<file path="src/rtl/tbcm_stream_arbiter_pkg.sv">
`timescale 1ns/1ps
`default_nettype none
// ============================================================================
// Module      : tbcm_stream_arbiter_pkg
// Description : Shared types and helpers for the packet-locked round-robin
//               stream arbiter: FSM state type, round-robin grant picker and
//               post-packet priority-mask update.
// Revision    : 1.0 - initial release
// ============================================================================
package tbcm_stream_arbiter_pkg;

    // Largest supported requester count; helpers work on this width and
    // callers truncate to their own ENTRIES.
    localparam int unsigned c_MAX_ENTRIES = 32;
    localparam int unsigned c_STATE_W     = 1;
    localparam logic [c_MAX_ENTRIES-1:0] c_ONE = 32'd1;

    typedef enum logic [c_STATE_W-1:0] {
        IDLE = 1'b0,
        BUSY = 1'b1
    } state_e;

    // Lowest-index request inside the priority mask; if the mask hides every
    // request, wrap around to the lowest-index request overall. One-hot or 0.
    function automatic logic [c_MAX_ENTRIES-1:0] next_grant(
        input logic [c_MAX_ENTRIES-1:0] request,
        input logic [c_MAX_ENTRIES-1:0] mask
    );
        logic [c_MAX_ENTRIES-1:0] w_masked;
        logic [c_MAX_ENTRIES-1:0] w_pick;
        w_masked = request & mask;
        w_pick   = (|w_masked) ? w_masked : request;
        // Two's-complement trick isolates the lowest set bit.
        return w_pick & (~w_pick + c_ONE);
    endfunction

    // Priority mask after a packet from 'grant' finishes: every index strictly
    // above the winner. When the winner is the top entry (or grant is empty)
    // the mask reopens to all ones so entry 0 leads again.
    function automatic logic [c_MAX_ENTRIES-1:0] next_mask(
        input logic [c_MAX_ENTRIES-1:0] grant,
        input int unsigned              entries
    );
        logic [c_MAX_ENTRIES-1:0] w_lim;
        logic [c_MAX_ENTRIES-1:0] w_above;
        // A shift by 32 yields 0, so 32 entries gives an all-ones limit.
        w_lim   = (c_ONE << entries) - c_ONE;
        w_above = ~(grant | (grant - c_ONE)) & w_lim;
        return (|w_above) ? w_above : w_lim;
    endfunction

endpackage : tbcm_stream_arbiter_pkg
`default_nettype wire

</file>
<file path="src/rtl/tbcm_stream_arbiter_mux.sv">
`timescale 1ns/1ps
`default_nettype none
// ============================================================================
// Module      : tbcm_mux
// Description : Generic N:1 selector. With ONE_HOT=1 the select is a one-hot
//               (or all-zero) vector and the output is an AND-OR of the
//               inputs, giving zero when nothing is selected. With ONE_HOT=0
//               the low bits of the select form a binary index.
// Ports       : i_sel  [ENTRIES]           select vector
//               i_data DATA_TYPE [ENTRIES] candidate payloads
//               o_data DATA_TYPE           selected payload
// Revision    : 1.0 - initial release
// ============================================================================
module tbcm_mux
    import tbcm_stream_arbiter_pkg::*;
#(
    parameter bit          ONE_HOT   = 1'b1,
    parameter int unsigned ENTRIES   = 4,
    parameter type         DATA_TYPE = logic
) (
    input  logic [ENTRIES-1:0] i_sel,
    input  DATA_TYPE           i_data [ENTRIES],
    output DATA_TYPE           o_data
);

    generate
        if (ONE_HOT) begin : g_one_hot
            logic [$bits(DATA_TYPE)-1:0] w_acc;
            always_comb begin
                w_acc = '0;
                for (int i = 0; i < int'(ENTRIES); i++) begin
                    if (i_sel[i]) begin
                        w_acc = w_acc | i_data[i];
                    end
                end
            end
            assign o_data = DATA_TYPE'(w_acc);
        end else begin : g_binary
            localparam int unsigned c_IDX_W = (ENTRIES > 1) ? $clog2(ENTRIES) : 1;
            assign o_data = i_data[i_sel[c_IDX_W-1:0]];
        end
    endgenerate

endmodule : tbcm_mux
`default_nettype wire

</file>
<file path="src/rtl/tbcm_stream_arbiter.sv">
`timescale 1ns/1ps
`default_nettype none
// ============================================================================
// Module      : tbcm_stream_arbiter
// Description : Round-robin, packet-locked arbiter sharing one valid/ready
//               stream channel between ENTRIES requesters. The registered
//               one-hot grant drives one-hot muxes for payload and last flag
//               and is held until the granted packet's last beat transfers.
// Ports       : i_clk, i_rst_n (synchronous, active-low)
//               i_valid/o_ready/i_data/i_last  per-requester stream side
//               o_valid/i_ready/o_data/o_last  shared downstream side
//               o_grant                        registered one-hot grant
// Options     : TBCM_STREAM_ARBITER_BACK_TO_BACK_EN - re-arbitrate on the
//               last-beat transfer so packets from different requesters
//               follow with no idle bubble.
// Revision    : 1.0 - initial release
// ============================================================================
module tbcm_stream_arbiter
    import tbcm_stream_arbiter_pkg::*;
#(
    parameter int unsigned WIDTH     = 8,
    parameter type         DATA_TYPE = logic [WIDTH-1:0],
    parameter int unsigned ENTRIES   = 4
) (
    input  logic               i_clk,
    input  logic               i_rst_n,
    input  logic [ENTRIES-1:0] i_valid,
    output logic [ENTRIES-1:0] o_ready,
    input  DATA_TYPE           i_data [ENTRIES],
    input  logic [ENTRIES-1:0] i_last,
    output logic               o_valid,
    input  logic               i_ready,
    output DATA_TYPE           o_data,
    output logic               o_last,
    output logic [ENTRIES-1:0] o_grant
);

    state_e             r_state;
    logic [ENTRIES-1:0] r_grant;
    logic [ENTRIES-1:0] r_mask;

    logic [ENTRIES-1:0] w_idle_grant;
    logic [ENTRIES-1:0] w_done_mask;
    logic               w_xfer_last;
    logic               w_last_sel;
    logic               w_last_arr [ENTRIES];

    // ------------------------------------------------------------------
    // Datapath: the grant is empty outside BUSY, so valid/ready/data/last
    // all fall to zero while idle without further gating.
    // ------------------------------------------------------------------
    generate
        for (genvar g = 0; g < int'(ENTRIES); g++) begin : g_last_unpack
            assign w_last_arr[g] = i_last[g];
        end
    endgenerate

    tbcm_mux #(
        .ONE_HOT   (1'b1),
        .ENTRIES   (ENTRIES),
        .DATA_TYPE (DATA_TYPE)
    ) u_data_mux (
        .i_sel  (r_grant),
        .i_data (i_data),
        .o_data (o_data)
    );

    tbcm_mux #(
        .ONE_HOT   (1'b1),
        .ENTRIES   (ENTRIES),
        .DATA_TYPE (logic)
    ) u_last_mux (
        .i_sel  (r_grant),
        .i_data (w_last_arr),
        .o_data (w_last_sel)
    );

    assign o_valid     = |(i_valid & r_grant);
    assign o_last      = w_last_sel;
    assign o_ready     = r_grant & {ENTRIES{i_ready}};
    assign o_grant     = r_grant;
    assign w_xfer_last = o_valid & i_ready & o_last;

    // ------------------------------------------------------------------
    // Arbitration candidates
    // ------------------------------------------------------------------
    assign w_idle_grant = ENTRIES'(next_grant(32'(i_valid), 32'(r_mask)));
    assign w_done_mask  = ENTRIES'(next_mask(32'(r_grant), ENTRIES));

`ifdef TBCM_STREAM_ARBITER_BACK_TO_BACK_EN
    // Next winner chosen alongside the finishing packet: updated pointer,
    // finishing requester excluded so it cannot immediately re-win.
    logic [ENTRIES-1:0] w_b2b_grant;
    assign w_b2b_grant = ENTRIES'(next_grant(32'(i_valid & ~r_grant), 32'(w_done_mask)));
`endif

    // ------------------------------------------------------------------
    // FSM and priority pointer
    // ------------------------------------------------------------------
    always_ff @(posedge i_clk) begin
        if (!i_rst_n) begin
            r_state <= IDLE;
            r_grant <= '0;
            r_mask  <= '1;
        end else begin
            case (r_state)
                IDLE: begin
                    if (|i_valid) begin
                        r_grant <= w_idle_grant;
                        r_state <= BUSY;
                    end
                end
                BUSY: begin
                    // Grant is locked until the last beat actually transfers.
                    if (w_xfer_last) begin
                        r_mask <= w_done_mask;
`ifdef TBCM_STREAM_ARBITER_BACK_TO_BACK_EN
                        if (|w_b2b_grant) begin
                            r_grant <= w_b2b_grant;
                        end else begin
                            r_grant <= '0;
                            r_state <= IDLE;
                        end
`else
                        r_grant <= '0;
                        r_state <= IDLE;
`endif
                    end
                end
                default: begin
                    r_grant <= '0;
                    r_state <= IDLE;
                end
            endcase
        end
    end

endmodule : tbcm_stream_arbiter
`default_nettype wire

</file>
<file path="config.mk">
export PLATFORM = asap7
export DESIGN_NAME = tbcm_stream_arbiter
export DESIGN_NICKNAME = d
export VERILOG_FILES = /design/src/rtl/tbcm_stream_arbiter_pkg.sv /design/src/rtl/tbcm_stream_arbiter_mux.sv /design/src/rtl/tbcm_stream_arbiter.sv
export SDC_FILE = /design/constraint.sdc
export NUM_CORES = 1
export LEC_CHECK = 0
export BUFFER_PORTS_ARGS = -buffer_cell BUFx2_ASAP7_75t_R
export CAP_MARGIN = 10
export CORE_MARGIN = 1
export CORE_UTILIZATION = 35
export CORNER = BC
export CTS_CLUSTER_SIZE = 16
export DETAILED_ROUTE_END_ITERATION = 6
export PLACE_DENSITY = 0.69
export SYNTH_ARGS = -nofsm -noshare
export SYNTH_HDL_FRONTEND = slang
export SYNTH_SLANG_ARGS = --single-unit
</file>
<file path="constraint.sdc">
# times in ps, capacitances in fF
create_clock -name i_clk -period 314 [get_ports i_clk]
set_clock_uncertainty 20 [all_clocks]
set_input_delay 78.5 -clock i_clk [delete_from_list [all_inputs] [get_ports i_clk]]
set_output_delay 78.5 -clock i_clk [all_outputs]
set_load 2 [all_outputs]
</file>
======== Yosys cells after proc, flatten, opt, wreduce, memory -nomap -nowiden ========
Index checks and enable logic that the tools add are counted.
Widths: inputs -> output; s select.
word-level totals
  bits in registers ....................... 9
  input port bits ......................... 43
  logic and storage cells ................. 45
  output and inout port bits .............. 18
cells by class
  mux-type cells .......................... 16
  reduce and logical (&&, ||, !) cells .... 6
  equal/unequal tests ..................... 2
  bitwise operators ....................... 16
  add/subtract/negate cells ............... 2
operators with widths
  kind                 count
  $mux 8               4
  $reduce_or 32->1     1
  $or 8x8->8           3
  $and 4x4->4          4
  $mux 4               4
  $reduce_or 4->1      3
  $not 4->4            2
  $pmux 4 s2           1
  $mux 1               6
  $add 4x1->4 const B  1
  $or 4x4->4           1
  $reduce_and 2->1     2
  $sub 4x1->4 const B  1
  $or 1x1->1           3
  $and 1x1->1          2
  $ne 2x1->1 const B   1
  $ne 2x2->1 const B   1
  $pmux 1 s2           1
  $not 1->1            1

======== Logic depth before layout (Yosys ltp) ========
Gate-level depths: netlist of run 1.
  depth after elaboration ................. 10
  depth in mapped cells ................... 6
  gate-level depth less buffers ........... 5

======== By module ========
A second synthesis of run 1 with hierarchy kept.
unflattened totals
  cells, all modules ...................... 89
  area total of the unflattened synthesis .. 11.285 um^2
by module, submodules not included
  module                 instances  area each (um^2)  seq. area each (um^2)  cells an instance
  tbcm_stream_arbiter    1          8.748             2.624                  71
  tbcm_mux (u_data_mux)  1          2.245             0.000                  16
  tbcm_mux (u_last_mux)  1          0.292             0.000                  2

======== Least setup slack after synthesis of run 1 ========
OpenSTA, ideal clock, no wires.
  path kind ............................... register -> output
  start ................................... register r_grant[2], in the netlist o_grant[2]
  end ..................................... output o_data[2] in the netlist's numbering
  buffers on the path ..................... 1
  stages on the path, launching flop included .. 5
  required time ........................... 215.5 ps
  setup slack ............................. 88.8 ps
  arrival ................................. 126.7 ps
  cells stage by stage .................... DFFHQNx1 > INVx3 > BUFx2 > AO22x1 > AO221x1
RTL lines
  item                    RTL line                    RTL
  start, declared         tbcm_stream_arbiter.sv:39   logic [ENTRIES-1:0] r_grant;
  start signal, assigned  tbcm_stream_arbiter.sv:109  r_grant <= w_idle_grant;
  end, declared           tbcm_stream_arbiter.sv:33   output DATA_TYPE o_data,

==> results.toml, run 1 <==
[timing]
layout_setup_ws_ps = 54.4
finalHoldViolCount = 0
fin_hold_ws_ps = 25.0
tightestPinTransition_ps = 53.1
fin_crit_ps = 260
max_freq_ghz = 3.85
setup_violations = 0
rsz0062_at_grt = "false"
slew_headroom_pct = 83.4
min_period_over_period_pct = 82.7
tns_ps = 0
slew_violations = 0

[route]
ant_nets = 0
drt_iter0_markers = 45
wirelength_um = 327
drc = 0
via_per_inst = 6.12
firstDrtPassIters = 3
num_vias = 1182
wire_per_inst_um = 1.69

[power]
power_frac_seq_pct = 37.8
netSwitchingFraction_pct = 29.9
intPower_mw = 0.0847
clockPowerShare_pct = 26.5
max-vdd-ir-drop_v = 0.00284
combPwrFrac_pct = 35.6
p_sw_mw = 0.0361
finalPower_mw = 0.121
power_density_mw_per_mm2 = 7260
p_leak_nw = 9.97

[run]
max-cap-violations = 0

[layout]
area_growth_pct = 47.0
stdcell_area_um2 = 16.6
final_util_pct = 54.9
area.sequential_um2 = 2.62
fin_cells = 193
diodes = 0
nNetsFinal = 197
multi_input_area_um2 = 7.48
nFillCells = 157
drive_gt1_share_pct = 53.6

[clock_network]
ctsHoldBuffers = 0
clk_pin_slew_ps = 13
cts.sink_count = 9
cts_buffers = 3
cts_setup_buffers = 0
cts_tree = "done"
post_cts_resized = 0
htreeDepth = 1
clkLatencyLatePin_ps = 28
root_buffer = "BUFx2"
cts.path.max_buffers = 2

[floorplanning]
rows = 20
core_um2 = 30.3
dieArea_um2 = 59.1
chipHeight_um = 7.69
start_util_pct = 37.3
die_w_um = 7.69
io_pins = 61

[yosys]
yosys_warnings = 1
synth_top_cell_by_area = "DFFHQNx1"
synth_cell_type_count = 26
synth_top_area_share_pct = 23.2
ys_top_cells_by_area = "DFFHQNx1 (23%), AO221x1 (12%), AO22x1 (10%), NAND2x1 (6.2%), AND2x2 (5.4%)"
avgSynthCellArea_um2 = 0.119
ys_seq_area_share_pct = 23.2
synthArstFlopShare_pct = 0
netlist_instances = 95
yosys_register_bits = 9
synth_flop_cell = "DFFHQNx1"
synthesis.nets = 138
synth_area_um2 = 11.3

[global_routing]
gr-total-overflow = 0
grt_max_degree = 16
grt.total_usage_pct = 6.51
grt_pass1_vias = 1122
grt_pass1_wl_um = 497

[setup_path]
cp_max_fo = 14
crit_type = "reg2out"
start_kind = "flop"
critPathCapture = "o_data[2]"
crit_path_end_kind = "primary output"
rr_startpoint = "o_grant[2]"
reg2reg_depth = 5
r2r_slack_ps = 106
required_ps = 216
crit_start = "o_grant[2]"
r2r_end = "o_grant[2]"
cp_data_arrival_time_ps = 161

[place]
place_area_um2 = 16.3
gp_congestion = 0.471
place.port_buffers = 60
preCtsSetupSlack_ps = 70.4
place_inst = 189
dp_hpwl_um = 266

[outcome]
status = "finished clean"

[hold_path]
hp-class = "reg2reg"
[sequential cells by signal (all words and copies together) (netlist names)]
| signal | count |
|---|---|
| o_grant | 4 |
| r_mask | 4 |
| r_state | 1 |
[layout by cell type (no fill, tap or decap)]
cell and instances:
AND4x1 1, OAI22x1 2, AO32x1 2, INVx1 10, OR3x1 2, AO21x1 6
OR2x2 1, AOI21x1 2, AO33x2 2, BUFx2 64, NOR2x1 1, NAND2x1 8
AO22x1 9, OAI21x1 2, AND2x4 1, DFFHQNx1 9, AO221x1 9, INVx3 2
OA21x2 2, AND2x2 7, AND3x1 3, INVx2 2, OR4x1 1, AOI22x1 4
OA211x2 1
[worst min-delay path by stage]
stage	end	startpoint	slack, ps	cells after the start
floorplan	r_mask[0]	r_mask[0]	22	1
global placement	r_mask[0]	r_mask[0]	24	1
detailed placement	r_mask[0]	r_mask[0]	24	1
CTS	r_mask[0]	r_mask[0]	24	1
global route	r_mask[0]	r_mask[0]	27	1
finish	r_mask[0]	r_mask[0]	25	1
[kinds of logic after synthesis]
group	after synthesis	synth area share, %
and+or+nand+nor	25	20.1
AOI/OAI and AO/OA	41	46.0
DFF	9	23.2
buffers and inverters	20	10.7
[power groups by stage]
stage / combinational [mW] / sequential (mW) / clock [mW]
final: 0.0430 / 0.0457 / 0.0320
after global placement: 0.0429 / 0.0471 / 0
after global routing: 0.0448 / 0.0457 / 0.0341
after CTS: 0.0433 / 0.0457 / 0.0327
after floorplan: 0.0232 / 0.0470 / 0
after detailed placement: 0.0432 / 0.0471 / 0
[cell usage after synthesis (all sizes together), types with 3 or more instances]
master and instances:
INV 14, AO221 9, AO22 9, DFFHQN 9, AND2 8, NAND2 8, AO21 6, BUF 6
AOI22 4, AND3 3
[layout make-up]
cell class                      count  share of cell area, %
Tap cell                           40                   7.01
Clock buffer                        4                   1.75
Multi-Input combinational cell     66                   45.0
Sequential cell                     9                   15.8
Timing Repair Buffer               60                   26.3
Inverter                           14                   4.21
[per-layer routing]
layer | routed length, µm | up-vias | share of wire [%] | global-route usage, %
M5 | 19 | 0 | 5.8 | 2.02
M6 | 0 | 0 | 0 | 0
M3 | 146 | 88 | 45 | 12.5
M4 | 52 | 26 | 16 | 3.67
M1 | - | 474 | - | -
M7 | 0 | - | 0 | 0
M2 | 109 | 594 | 33 | 13.7
[worst max-delay path: stages (launching register included)]
cell and delay (ps):
DFFHQNx1 51, INVx3 20, AO22x1 23, AO221x1 22
BUFx2 16
Note: power is estimated with default switching activity, not from simulation.
==> inputs of run 2 (changes only) <==
Clock period 314 ps to 244 ps, I/O delays scaled along.
==> results.toml, run 2 (synthesis results as in run 1) <==
[outcome]
status = "finished clean"

[route]
via_per_inst = 6.36
ant_nets = 0
num_vias = 1227
wire_per_inst_um = 1.76
drt_iter0_markers = 20
wirelength_um = 339
firstDrtPassIters = 4
drc = 0

[hold_path]
hp-class = "reg2reg"
whs_path_depth = 1

[layout]
area_growth_pct = 47.3
drive_gt1_share_pct = 54.9
final_common_cell = "BUFx2"
diodes = 0
nNetsFinal = 197
nFillCells = 179
fin_cells = 193
stdcell_area_um2 = 16.7
mostFrequentLayoutCells = "BUFx2 (64), INVx1 (10), AO22x1 (9), AO221x1 (9), NAND2x1 (8)"

[timing]
layout_setup_ws_ps = 5.18
rsz0062_at_grt = "false"
slew_violations = 0
min_period_over_period_pct = 97.9
tightestPinTransition_ps = 47.8
slew_headroom_pct = 85.1
setup_violations = 0
tns_ps = 0
finalHoldViolCount = 0
fin_crit_ps = 239
max_freq_ghz = 4.19

[setup_path]
crit_type = "reg2out"
start_kind = "flop"
critPathTopFamily = "flip-flops"
worst-path-stages = 4
cp_data_arrival_time_ps = 158
worstPathCellList = "INVx3, AO22x1, AO221x1, BUFx2"
crit_path_end_kind = "primary output"
required_ps = 163
crit_buf_inv = 2
reg2reg_depth = 5
cp_max_fo = 14
critPathSlowestCell = "DFFHQNx2"
slowest_delay_ps = 49

[clock_network]
ctsHoldBuffers = 0
cts_tree = "done"
cts_setup_buffers = 0
post_cts_resized = 0
cts.sink_count = 9
clkLatencyLatePin_ps = 29
cts.path.max_buffers = 2
root_buffer = "BUFx2"
htreeDepth = 1
clk_pin_slew_ps = 13
cts_buffers = 3

[global_routing]
grt_pass1_vias = 1157
gr-total-overflow = 0
grt_pass1_wl_um = 522
grt_max_degree = 16
grt.total_usage_pct = 6.89

[place]
place_inst = 189
place.port_buffers = 60
dp_hpwl_um = 276
place_area_um2 = 16.3
gp_congestion = 0.490
preCtsSetupSlack_ps = 27.4

[run]
max-cap-violations = 0

[floorplanning]
rows = 20
start_util_pct = 37.3
die_w_um = 7.69
dieArea_um2 = 59.1
chipHeight_um = 7.69
io_pins = 61
core_um2 = 30.3

[power]
power_density_mw_per_mm2 = 9370
max-vdd-ir-drop_v = 0.00397
finalPower_mw = 0.156
p_leak_nw = 10.1
## run 2: routing by layer
| layer | share of wire [%] | track usage [%] | routed length (µm) | up-vias |
|---|---|---|---|---|
| M1 | - | - | - | 474 |
| M2 | 34 | 14.0 | 115 | 616 |
| M3 | 44 | 13.7 | 148 | 105 |
| M4 | 15 | 3.60 | 52 | 32 |
| M5 | 6.5 | 2.38 | 22 | 0 |
| M6 | 0 | 0 | 0 | 0 |
| M7 | 0 | 0 | 0 | - |
## run 2: through the flow
stage	hold WS [ps]	util [%]
final	27.2	55.0
after global routing	27.1	55.0
after CTS	26.5	54.9
after detailed placement	26.1	53.9
after global placement	25.8	53.9
after floorplan	22.4	-
## run 2: worst register-to-register path, stage by stage (launching register included)
cell,delay (ps)
DFFHQNx2,50
INVx3,19
AOI22x1,19
AO221x1,41
AND2x4,25
AO33x2,30
## run 2: area by class of cell
cell class / instances / area, µm² / share of cell area, %
Clock buffer: 4 / 0.292 / 1.75
Sequential cell: 9 / 2.65 / 15.9
Tap cell: 40 / 1.17 / 7.00
Timing Repair Buffer: 60 / 4.37 / 26.2
Inverter: 14 / 0.700 / 4.20
Multi-Input combinational cell: 66 / 7.48 / 44.9
## run 2: worst paths after layout
kind                     end  slack, ps        from
setup / recovery   o_data[1]          5  o_grant[2]
setup reg to reg  o_grant[2]         37  o_grant[2]
hold / removal     r_mask[0]         27   r_mask[0]
hold reg to reg    r_mask[0]         27   r_mask[0]
## run 2: where the power goes
group / internal [mW] / total (mW) / switching (mW)
combinational: 0.0301 / 0.0556 / 0.0255
clock: 0.0217 / 0.0416 / 0.0200
sequential: 0.0572 / 0.0590 / 0.00171
total: 0.109 / 0.156 / 0.0471
==> inputs of run 3 (changes only) <==
Settings changed: CELL_PAD_IN_SITES_DETAIL_PLACEMENT set to 0, CELL_PAD_IN_SITES_GLOBAL_PLACEMENT set to 1, CORE_UTILIZATION 35 to 30, PLACE_DENSITY 0.69 to not set, PLACE_DENSITY_LB_ADDON set to 0.1.
==> results.toml, run 3 (synthesis results as in run 1) <==
[outcome]
status = "finished clean"

[timing]
min_period_over_period_pct = 96.8
finalHoldViolCount = 0
rsz0062_at_grt = "false"
fin_crit_ps = 236
fin_hold_ws_ps = 26.9
slew_headroom_pct = 85.2
max_freq_ghz = 4.23
tns_ps = 0
setup_violations = 0
tightestPinTransition_ps = 47.4
layout_setup_ws_ps = 7.70
slew_violations = 0

[route]
wirelength_um = 348
wire_per_inst_um = 1.76
via_per_inst = 6.31
num_vias = 1249
firstDrtPassIters = 4
ant_nets = 0
drc = 0
drt_iter0_markers = 34

[floorplanning]
dieArea_um2 = 66.3
io_pins = 61
rows = 22
chipHeight_um = 8.14
die_w_um = 8.14
core_um2 = 36.2
start_util_pct = 31.2

[setup_path]
cp_max_fo = 13
crit_start = "o_grant[3]"
critPathTopFamily = "flip-flops"
crit_path_end_kind = "primary output"
slowest_delay_ps = 51
cp_data_arrival_time_ps = 155
r2r_slack_ps = 39
crit_type = "reg2out"
start_kind = "flop"
crit_buf_inv = 2
critPathSlowestCell = "DFFHQNx2"
rr_startpoint = "o_grant[3]"
critPathCapture = "o_data[0]"
required_ps = 163
worstPathCellList = "INVx4, AO22x1, AO221x1, BUFx2"
reg2reg_depth = 5
r2r_end = "o_grant[2]"
worst-path-stages = 4

[place]
place.port_buffers = 60
dp_hpwl_um = 282
gp_congestion = 0.518
place_inst = 193
preCtsSetupSlack_ps = 28.0

[clock_network]
clk_pin_slew_ps = 13
htreeDepth = 1
cts_buffers = 3
cts.sink_count = 9
ctsHoldBuffers = 0
cts.path.max_buffers = 2
clkLatencyLatePin_ps = 29
root_buffer = "BUFx2"
cts_tree = "done"

[global_routing]
grt_pass1_vias = 1200
grt.total_usage_pct = 6.60
grt_pass1_wl_um = 552
gr-total-overflow = 0
grt_max_degree = 16

[layout]
mostFrequentLayoutCells = "BUFx2 (64), INVx1 (10), AO22x1 (9), AO221x1 (9), NAND2x1 (8)"
area_growth_pct = 49.5
nFillCells = 205
fin_cells = 198
final_common_cell = "BUFx2"
diodes = 0
drive_gt1_share_pct = 55.2
nNetsFinal = 198

[run]
max-cap-violations = 0

[power]
finalPower_mw = 0.156
max-vdd-ir-drop_v = 0.00162
power_density_mw_per_mm2 = 9240
p_leak_nw = 10.3

[hold_path]
hp-class = "reg2reg"
## run 3: cell types whose count changed in the layout (fill, tap and decap cells not counted), sizes merged
cell / delta
BUF: +1
## run 3: final cells by class
type                       instances  area (µm²)  share of cell area, %
clock buffer                       4       0.292                   1.72
inverter                          14       0.744                   4.40
multi-input combinational         66        7.48                   44.2
sequential                         9        2.65                   15.7
tap                               44        1.28                   7.59
timing repair buffer              61        4.46                   26.4
## run 3: report_power, final
group | internal, mW | switching (mW)
clock | 0.0217 | 0.0197
combinational | 0.0304 | 0.0254
sequential | 0.0572 | 0.00185
total | 0.109 | 0.0470
## run 3: worst reg2reg max path, stage delays in order, from the launching register on
cell and delay, ps:
DFFHQNx2 52, INVx4 18, AOI22x1 15, AO221x1 41, AND2x4 25, AO33x2 30
## run 3: worst min-delay path by stage
stage | from | endpoint | slack [ps] | cells past startpoint
after global routing | r_mask[0] | r_mask[0] | 28 | 1
after CTS | r_mask[0] | r_mask[0] | 26 | 1
after floorplan | r_mask[0] | r_mask[0] | 22 | 1
after detailed placement | r_mask[0] | r_mask[0] | 26 | 1
final | r_mask[0] | r_mask[0] | 27 | 1
after global placement | r_mask[0] | r_mask[0] | 26 | 1
## run 3: layer usage
layer / share of wire [%] / global-route usage, % / vias to the layer above / wire length (µm)
M5: 11 / 3.83 / 0 / 40
M6: 0 / 0 / 0 / 0
M3: 43 / 12.1 / 89 / 150
M2: 35 / 12.9 / 639 / 123
M1: - / - / 476 / -
M7: 0 / 0 / - / 0
M4: 9.5 / 3.78 / 45 / 33
## run 3: stage by stage
stage               instance area (µm²)  utilization (%)
finish                             16.9             46.7
global route                       16.9             46.7
CTS                                16.8             46.3
detailed placement                 16.5             45.4
global placement                   16.5             45.4
floorplan                          11.3                -
## run 3: repair_timing
action                                  in CTS  in global routing
gates resized for setup                      1                  4
hold endpoints to repair                     0                  0
endpoints found under the setup margin       4                  6
pin swaps                                    0                  0
setup buffers                                0                  1
